### config.mk
export PLATFORM = asap7
export DESIGN_NAME = branch_target_buffer
export DESIGN_NICKNAME = d
export VERILOG_FILES = /design/src/rtl/branch_target_buffer.sv
export SDC_FILE = /design/constraint.sdc
export NUM_CORES = 1
export LEC_CHECK = 0
export BUFFER_PORTS_ARGS = -buffer_cell BUFx3_ASAP7_75t_R
export CELL_PAD_IN_SITES_DETAIL_PLACEMENT = 1
export CELL_PAD_IN_SITES_GLOBAL_PLACEMENT = 1
export CORE_MARGIN = 2
export CORE_UTILIZATION = 35
export CORNER = TC
export CTS_CLUSTER_DIAMETER = 8
export DETAILED_ROUTE_END_ITERATION = 7
export GPL_TIMING_DRIVEN = 0
export PLACE_DENSITY = 0.74
export REMOVE_ABC_BUFFERS = 1
export SYNTH_ARGS = -nofsm -noshare
export SYNTH_HDL_FRONTEND = slang
export SYNTH_SLANG_ARGS = --single-unit
### constraint.sdc
# times in ps, capacitances in fF
create_clock -name i_clk -period 445 [get_ports i_clk]
set_input_delay 22.25 -clock i_clk [delete_from_list [all_inputs] [get_ports i_clk]]
set_output_delay 22.25 -clock i_clk [all_outputs]
set_load 0.5 [all_outputs]
### src/rtl/branch_target_buffer.sv
// branch_target_buffer: direct-mapped BTB with 2-bit direction counters, looked up in IF and trained from EX
module branch_target_buffer #(
    parameter int ENTRIES = 16
) (
    input  logic        i_clk,
    input  logic        i_rst,
    input  logic [31:0] i_if_pc,
    output logic        o_pc_sel_BTB,
    output logic [31:0] o_pc_BTB,
    input  logic        i_ex_update_en,
    input  logic [31:0] i_ex_pc,
    input  logic [6:0]  i_ex_opcode,
    input  logic        i_ex_taken,
    input  logic [31:0] i_ex_target
);
    localparam int IDX = $clog2(ENTRIES);
    localparam int TW = 30 - IDX;
    localparam logic [6:0] OP_B = 7'b1100011;
    localparam logic [6:0] OP_JAL = 7'b1101111;
    localparam logic [6:0] OP_JALR = 7'b1100111;

    logic          valid  [ENTRIES];
    logic          jump   [ENTRIES];
    logic [1:0]    ctr    [ENTRIES];
    logic [TW-1:0] tags   [ENTRIES];
    logic [31:0]   target [ENTRIES];

    logic [IDX-1:0] if_idx, ex_idx;
    logic [TW-1:0]  if_tag, ex_tag;
    logic           if_hit, ex_hit, ex_jump, train;
    logic [1:0]     ctr_inc, ctr_dec;
    logic           unused_pc_bits;

    assign if_idx = i_if_pc[IDX+1:2];
    assign if_tag = i_if_pc[31:IDX+2];
    assign ex_idx = i_ex_pc[IDX+1:2];
    assign ex_tag = i_ex_pc[31:IDX+2];
    assign unused_pc_bits = ^{i_if_pc[1:0], i_ex_pc[1:0]};

    // Fetch-side lookup; not-taken hits still expose the stored target
    always_comb begin
        if_hit = valid[if_idx] && tags[if_idx] == if_tag;
        o_pc_sel_BTB = if_hit && (jump[if_idx] || ctr[if_idx][1]);
        o_pc_BTB = if_hit ? target[if_idx] : 32'b0;
    end

    // EX-side decode of whether and how the table is trained this cycle
    always_comb begin
        ex_hit = valid[ex_idx] && tags[ex_idx] == ex_tag;
        ex_jump = i_ex_opcode != OP_B;
        train = i_ex_update_en && (i_ex_opcode == OP_B || i_ex_opcode == OP_JAL || i_ex_opcode == OP_JALR);
        ctr_inc = ctr[ex_idx] == 2'b11 ? 2'b11 : ctr[ex_idx] + 2'd1;
        ctr_dec = ctr[ex_idx] == 2'b00 ? 2'b00 : ctr[ex_idx] - 2'd1;
    end

    // Table state: reset wins, hits retrain, taken misses allocate over any occupant
    always_ff @(posedge i_clk) begin
        if (i_rst) begin
            for (int i = 0; i < ENTRIES; i++) begin
                valid[i] <= 1'b0;
                jump[i] <= 1'b0;
                ctr[i] <= 2'b01;
                tags[i] <= '0;
                target[i] <= 32'b0;
            end
        end else if (train) begin
            if (ex_hit) begin
                ctr[ex_idx] <= i_ex_taken ? ctr_inc : ctr_dec;
                jump[ex_idx] <= ex_jump;
                if (i_ex_taken) target[ex_idx] <= i_ex_target;
            end else if (i_ex_taken) begin
                valid[ex_idx] <= 1'b1;
                jump[ex_idx] <= ex_jump;
                ctr[ex_idx] <= ex_jump ? 2'b11 : 2'b10;
                tags[ex_idx] <= ex_tag;
                target[ex_idx] <= i_ex_target;
            end
        end
    end
endmodule

After elaboration in Yosys (flattened, before gate mapping). Memory sizes are Yosys's and may differ from the RTL's. Index checks and enable logic that the tools add are counted.

Logic and storage cells: 68. Memories: 5. Bits of input ports: 107. Register bits: 0. RAM bits: 992. Output and inout port bits: 33.

Memories: target (depth 16, bits a word 32, rd ports 1, clocked after memory_dff 0, wr ports 16, line 26) `logic [31:0] target [ENTRIES];`; tags (depth 16, bits a word 26, rd ports 2, clocked after memory_dff 0, wr ports 16, line 25) `logic [TW-1:0] tags [ENTRIES];`; ctr (depth 16, bits a word 2, rd ports 2, clocked after memory_dff 0, wr ports 16, line 24) `logic [1:0] ctr [ENTRIES];`; jump (depth 16, bits a word 1, rd ports 1, clocked after memory_dff 0, wr ports 16, line 23) `logic jump [ENTRIES];`; valid (depth 16, bits a word 1, rd ports 2, clocked after memory_dff 0, wr ports 16, line 22) `logic valid [ENTRIES];`.

Muxes and demuxes: 38. Equality and inequality tests: 7. Reduce and logical (&&, ||, !) cells: 13. $add $sub $neg: 2. Bitwise logic cells: 3.

Operators with widths (count): $mux W32 (3); $eq A26 B26 Y1 (2); $reduce_or A32 Y1 (1); $mux W26 (1); $reduce_or A26 Y1 (1); $mux W1 (24); $eq A7 B7 Y1 const B (3); $mux W4 (5); $mux W2 (5); $ne A7 B7 Y1 const B (1); $logic_and A1 B1 Y1 (4); $logic_or A1 B1 Y1 (3); $or A1 B1 Y1 (3); $add A2 B1 Y2 const B (1); $eq A2 B2 Y1 const B (1); $logic_not A2 Y1 (1); $reduce_or A1 Y1 (2); $reduce_or A2 Y1 (1); $sub A2 B1 Y2 const B (1).

Longest topological paths before layout. Gate-level depths: netlist of run 1.

Depth in word-level cells: 10. Mapped depth: 16. Mapped depth without buffers: 10.

Least setup slack after synthesis of run 1. OpenSTA, ideal clock, no wires.

Kind: input-to-output. Start point: in i_if_pc[2]. End point: out o_pc_BTB[10]. Path buffers: 5. Required time: 422.8 ps. Data arrival time: 431.0 ps. Stages: 14. Slack: -8.2 ps. Cell sequence: BUFx2 -> BUFx3 -> BUFx2 -> BUFx2 -> NAND2x1 -> OA211x2 -> OR3x1 -> AND3x1 -> OAI21x1 -> AND5x1 -> AND4x1 -> AND5x1 -> BUFx2 -> OA21x2.

Cells in the longest elaborated chain, start to end: 4. Elaborated cells between the ends (all ways): 6. Those cells by class: eq/ne: 1; mux: 1; reduce/logical: 1; memory: 3.

RTL lines: start: declaration (line 7) `input logic [31:0] i_if_pc,`; $mem_v2 Z16 W26; $eq A26 B26 Y1 (line 42) `if_hit = valid[if_idx] && tags[if_idx] == if_tag;`; $logic_and A1 B1 Y1 (line 42); $mux W32 * (line 44) `o_pc_BTB = if_hit ? target[if_idx] : 32'b0;`; end: declaration (line 9) `output logic [31:0] o_pc_BTB,`.

Every way passes the cells marked *; elsewhere a longest branch is shown, timed or not.

Worst setup path after layout of run 1.
Start point: in i_if_pc[2]. End point: out o_pc_BTB[17].

Same word-level chain as after synthesis.

==> results of run 1 <==
cell type report:
type,instances,area share
timing repair inverter,11,0.00131
clock inverter,27,0.00537
tap,448,0.0136
timing repair buffer,835,0.139
multi-input combinational,4364,0.446
inverter,1263,0.0604
sequential,992,0.302
clock buffer,84,0.0322
critical path, stage by stage:
cell and delay [ps]:
BUFx24 26, BUFx24 51, BUFx24 30, BUFx24 31, OA211x2 39, OR3x1 30
AND3x1 24, NOR2x2 23, OA22x2 30, OA211x2 30, AND4x1 31, AND5x1 39
BUFx12 27, BUFx12f 19, BUFx6f 18, OA21x2 30, BUFx3 21
final timing paths:
| check | to | slack, ps | cells past startpoint |
|---|---|---|---|
| max | o_pc_BTB[17] | -160 | 17 |
| min | target[9][28] | 5 | 5 |
| max reg2reg | tags[15][6] | -111 | 18 |
| min reg2reg | valid[0] | 70 | 2 |
through the flow:
| step | cell area (um2) | util | hold slack [ps] | instances | TNS (ps) |
|---|---|---|---|---|---|
| 4_1_cts | 932 | 0.398 | 0.0122 | 7880 | -66879 |
| 5_1_grt | 958 | 0.409 | 1.02 | 8024 | -64940 |
| 3_3_place_gp | 791 | 0.337 | 63.2 | 7185 | -4020390 |
| 2_1_floorplan | 766 | - | 30.4 | 6602 | -1315270 |
| 3_5_place_dp | 829 | 0.354 | 63.4 | 7336 | -370413 |
| 6_report | 958 | 0.409 | 5.13 | 8024 | -66470 |
what timing repair did:
| item | 4_1_cts | 5_1_grt |
|---|---|---|
| setup endpoints to repair | 1025 | 1025 |
| endpoints found under the hold margin | 934 | 7 |
| pin swaps | 57 | 73 |
| hold buffers | 174 | 2 |
| setup buffers | 153 | 103 |
| gates cloned | 106 | 57 |
cell usage after synthesis (all sizes together) (7+ instances only):
| cell | number |
|---|---|
| OR4 | 46 |
| AND2 | 20 |
| XNOR2 | 11 |
| AND4 | 21 |
| OA211 | 1062 |
| NOR2 | 141 |
| AO21 | 1106 |
| OA22 | 10 |
| AOI21 | 7 |
| BUF | 746 |
| OR3 | 798 |
| OR5 | 17 |
| AO32 | 13 |
| OR2 | 8 |
| AND5 | 19 |
| OAI21 | 28 |
| INV | 1263 |
| AND3 | 195 |
| DFFHQN | 992 |
| OA21 | 97 |
| NAND2 | 715 |
| AOI22 | 7 |
cells in the final DEF, fill, tap and decap left out, types with 76 or more instances in the layout:
cell type	count
BUFx24	92
INVx1	1254
OA21x2	97
BUFx3	224
NAND2x1	712
OA211x2	1062
AND3x1	179
BUFx12f	106
OR3x1	797
BUFx2	179
AO21x1	1047
BUFx6f	144
NOR2x1	123
BUFx16f	76
DFFHQNx1	992
per-layer routing:
metal	vias to the layer above	GRT usage
M3	6155	0.232
M4	742	0.0376
M5	37	0.0245
M7	-	0
M1	25183	-
M6	4	0
M2	40554	0.264
power by group:
part	switching, mW	internal (mW)	leakage [nW]
sequential	0.000538	2.64	217
combinational	0.443	0.349	815
clock	1.10	1.60	54.0
total	1.54	4.59	1090
flip-flops by register name, summed over array words and instances, names as in the netlist:
name and cells:
ctr 32, jump 16, valid 16, tags 416, target 512
kinds of logic (layout without fill, tap and decap cells):
logic type / Yosys count / after routing / synth area share
AND/OR/NAND/NOR: 1985 / 2000 / 0.214
XOR/XNOR: 11 / 11 / 0.00214
buffers and inverters: 2009 / 2220 / 0.139
adder cells (fa/ha/maj): 2 / 2 / 0.000318
flip-flops: 992 / 992 / 0.351
AO/OA/AOI/OAI: 2349 / 2351 / 0.294
==> flow_summary.json, run 1 <==
{
  "worstPathMaxFanout": 50,
  "num_antenna_cells": 0,
  "wl_m3_um": 13900,
  "drc": 0,
  "setup-violations-final": 513,
  "routedWlPerCell_um": 3.69,
  "synth_area_leaders": "DFFHQNx1, OA211x2, AO21x1",
  "wl_m2_um": 9910,
  "hold_class": "in -> reg",
  "fin_nets": 7635,
  "min_from": "i_rst",
  "nFillCells": 13977,
  "row_count": 179,
  "synth_flop_cell": "DFFHQNx1",
  "synth_warnings": 1,
  "fin_worst_skew_ps": 14.4,
  "finalPower_mw": 6.13,
  "yosys.area.top_type_share": 0.351,
  "dieArea_um2": 2760,
  "period_needed_ps": 605,
  "worstReg2RegStart": "tags[11][1]",
  "postRouteAntennaNets": 0,
  "ys_seq_elements": 992,
  "post_drt_via_cell_ratio": 9.06,
  "start_kind": "input port",
  "drtPass1Iterations": 5,
  "crit_required_ps": 423,
  "p_leak_nw": 1090,
  "worst_pin_slew_ps": 365,
  "hold_viol_final": 0,
  "drt_iter0_markers": 1914,
  "core_area_um2": 2340,
  "regArea_um2": 289,
  "ys_types": 39,
  "synth_area_um2": 825,
  "wirelength_um": 29600,
  "grtUsageTotal": 0.115,
  "violations": "max-slew violations, negative setup slack",
  "htree_levels": 2,
  "syn2layout_area_growth_pct": 16.1,
  "slew_headroom": -0.141,
  "clockBufferDepth": 3,
  "synthCells": 7348,
  "status": "complete, but fails checks",
  "pre_cts_slack_ps": -559,
  "finalCritPeriodShare": 1.36,
  "wl_m4_um": 4650,
  "overflow": 0,
  "maxSlewViolCount": 54,
  "rsz0062_at_grt": "yes",
  "timing.fmax_mhz": 1650,
  "finalWorstSetupSlack_ps": -160,
  "multi_input_area_um2": 427,
  "grt_max_degree": 146,
  "die_w_um": 52.5,
  "powerDensity_nw_per_um2": 6400,
  "clk_pin_slew_ps": 17,
  "syn_area_per_cell_um2": 0.112,
  "io_pins": 140,
  "layout-drive-gt1-share": 0.304,
  "dp_hpwl_um": 14500,
  "gp_congestion": 0.543,
  "vias": 72675,
  "port_buffers": 135,
  "worstSetupEndpointType": "primary output",
  "seq_area_frac_synth": 0.351,
  "clk_latency_ps": 105,
  "arrival_ps": 583,
  "cp-startpoint": "i_if_pc[2]",
  "ir_worst_vdd_v": 0.00545,
  "synth-async-reset-ratio": 0,
  "crit_type": "in -> out",
  "root_buffer": "BUFx16f",
  "fp.dieH_um": 52.5,
  "grt_pass1_wl_um": 39400,
  "grt_pass1_vias": 62757,
  "initial_utilization": 0.352,
  "synth_top_area_cell": "DFFHQNx1",
  "clkSinkCount": 992,
  "cap_viol_max_count": 0,
  "cts_tree": "built",
  "cts_inserted_buffers": 61
}
(Power assumes the default switching activity.)
==> inputs of run 2 (changes only) <==
- PLACE_DENSITY: 0.74 -> 0.71
- clock period: 445 -> 565 ps (I/O delays scaled with it)
==> run 2 against run 1 <==
Against the previous run:
- the flow still finishes with violations (max-slew violations, negative setup slack)
- final area down 3.5%
- clock skew down 1.4 ps
- critical path depth down 3
- largest power group unchanged
==> flow_summary.json, run 2 (synthesized netlist as in run 1, its figures left out) <==
{
  "status": "complete, but fails checks",
  "violations": "max-slew violations, negative setup slack",
  "htree_levels": 3,
  "grt_max_degree": 140,
  "maxSlewViolCount": 126,
  "crit_type": "in -> out",
  "cp_top_family": "compound AO/OA/AOI/OAI gates",
  "dieArea_um2": 2760,
  "clockBufferDepth": 3,
  "slew_headroom": -0.132,
  "arrival_ps": 581,
  "worstReg2RegEnd": "tags[12][7]",
  "nFillCells": 13951,
  "postRouteAntennaNets": 0,
  "dp_hpwl_um": 14900,
  "setup-violations-final": 480,
  "reg_top3": "target (512), tags (416), ctr (32)",
  "powerDensity_nw_per_um2": 5400,
  "grt_pass1_vias": 60546,
  "worstSetupEndpointType": "primary output",
  "vias": 70219,
  "fp.dieH_um": 52.5,
  "largest_reg_flops": 512,
  "worst_hold_path.num_cells": 4,
  "crit_chain": "BUFx16f, BUFx24, OA211x2, OA21x2, AO21x1, AO21x1, XNOR2x2, AND4x1, AND4x1, AND5x2, BUFx6f, BUFx12f, OA21x2, BUFx3",
  "clk_pin_slew_ps": 18,
  "tns_ps": -9331,
  "timing.fmax_mhz": 1640,
  "period_needed_ps": 609,
  "cap_viol_max_count": 0,
  "cts_inserted_buffers": 69,
  "final_common_cell": "INVx1",
  "fin_nets": 7456,
  "syn2layout_area_growth_pct": 12.0,
  "layout_common_cells": "INVx1, OA211x2, AO21x1",
  "io_pins": 140,
  "slowest_stage": "OA211x2",
  "die_w_um": 52.5,
  "crit_required_ps": 537,
  "wirelength_um": 27900,
  "routedWlPerCell_um": 3.56,
  "worstPathMaxFanout": 70,
  "path_depth": 14,
  "rsz0062_at_grt": "yes",
  "holdPathEnd": "target[1][15]",
  "finalCritPeriodShare": 1.08,
  "multi_input_area_um2": 425,
  "grt_pass1_wl_um": 37800,
  "drt_iter0_markers": 1827,
  "p_leak_nw": 995,
  "drc": 0,
  "cp_num_buf_inv": 5,
  "num_antenna_cells": 0,
  "start_kind": "input port",
  "overflow": 0,
  "hold_class": "in -> reg",
  "r2r_slack_ps": 9,
  "cts_tree": "built",
  "core_area_um2": 2340,
  "clk_latency_ps": 98,
  "regArea_um2": 289,
  "port_buffers": 135,
  "layout-drive-gt1-share": 0.284,
  "worst_pin_slew_ps": 362,
  "worstReg2RegStart": "tags[3][23]",
  "drtPass1Iterations": 5,
  "r2r_cells": 15,
  "wl_m2_um": 10000,
  "ir_worst_vdd_v": 0.00453,
  "hold_viol_final": 0,
  "min_from": "i_ex_target[15]",
  "regMostFlops": "target",
  "grtUsageTotal": 0.110,
  "stdcell_area_um2": 924,
  "clkSinkCount": 992,
  "final_cells": 7846,
  "dpl_cell_area_um2": 832,
  "root_buffer": "BUFx16f",
  "fin_worst_skew_ps": 13.0,
  "wl_m3_um": 13700,
  "wl_m4_um": 3680,
  "row_count": 179,
  "initial_utilization": 0.352,
  "gp_congestion": 0.544,
  "critPathMaxStageDelay_ps": 93,
  "finalWorstSetupSlack_ps": -44.2,
  "finalPower_mw": 4.99,
  "post_drt_via_cell_ratio": 8.95,
  "dp.cells": 7347
}
[run 2: changes by cell type in the layout (fill, tap and decap cells not counted), sizes merged]
cell	before	now
NOR2	154	149
INV	1286	1281
AO21	1108	1106
CKINVDC	15	10
AND2	22	24
BUF	919	756
[run 2: cell type report]
class | instances | area share
tap | 448 | 0.0141
sequential | 992 | 0.313
timing repair inverter | 4 | 0.000821
clock buffer | 96 | 0.0381
inverter | 1263 | 0.0621
timing repair buffer | 660 | 0.108
multi-input combinational | 4359 | 0.460
clock inverter | 24 | 0.00415
[run 2: repair_timing]
action	4_1_cts	5_1_grt
pin swaps	21	67
hold endpoints to repair	934	0
gates resized for setup	113	95
setup endpoints to repair	588	754
cloned	53	43
setup buffers	32	82
hold buffers	164	0
[run 2: per-layer routing]
layer | vias up | share of wire | global-route usage
M5 | 12 | 0.021 | 0.0155
M3 | 5204 | 0.49 | 0.229
M6 | 2 | 0.00021 | 0
M7 | - | 0 | 0
M1 | 24819 | - | -
M4 | 398 | 0.13 | 0.0247
M2 | 39784 | 0.36 | 0.264
[run 2: how the worst max path moves through the flow]
stage                           from     endpoint  slack (ps)
after floorplan                i_rst  tags[14][0]       -1866
after global placement         i_rst     valid[5]       -5325
after detailed placement  i_ex_pc[2]  tags[5][13]        -438
after CTS                 tags[3][5]  o_pc_BTB[0]         -30
after global routing      i_if_pc[3]  o_pc_BTB[0]         -58
final                     i_if_pc[3]  o_pc_BTB[0]         -44
[run 2: power by group]
group	switching [mW]	internal, mW
combinational	0.337	0.263
sequential	0.000417	2.08
clock	0.875	1.43
total	1.21	3.77
[run 2: through the flow]
stage          hold WS, ps  utilization  worst slack (ps)
2_1_floorplan         36.4            -             -1866
3_3_place_gp          67.9        0.337             -5325
3_5_place_dp          68.7        0.355              -438
4_1_cts             0.0202        0.385             -29.5
5_1_grt               5.90        0.394             -57.8
6_report              11.3        0.394             -44.2
[run 2: tightest hold or removal path: stages]
cell and delay (ps):
BUFx2 15, BUFx3 16, BUFx2 32, AO21x1 29
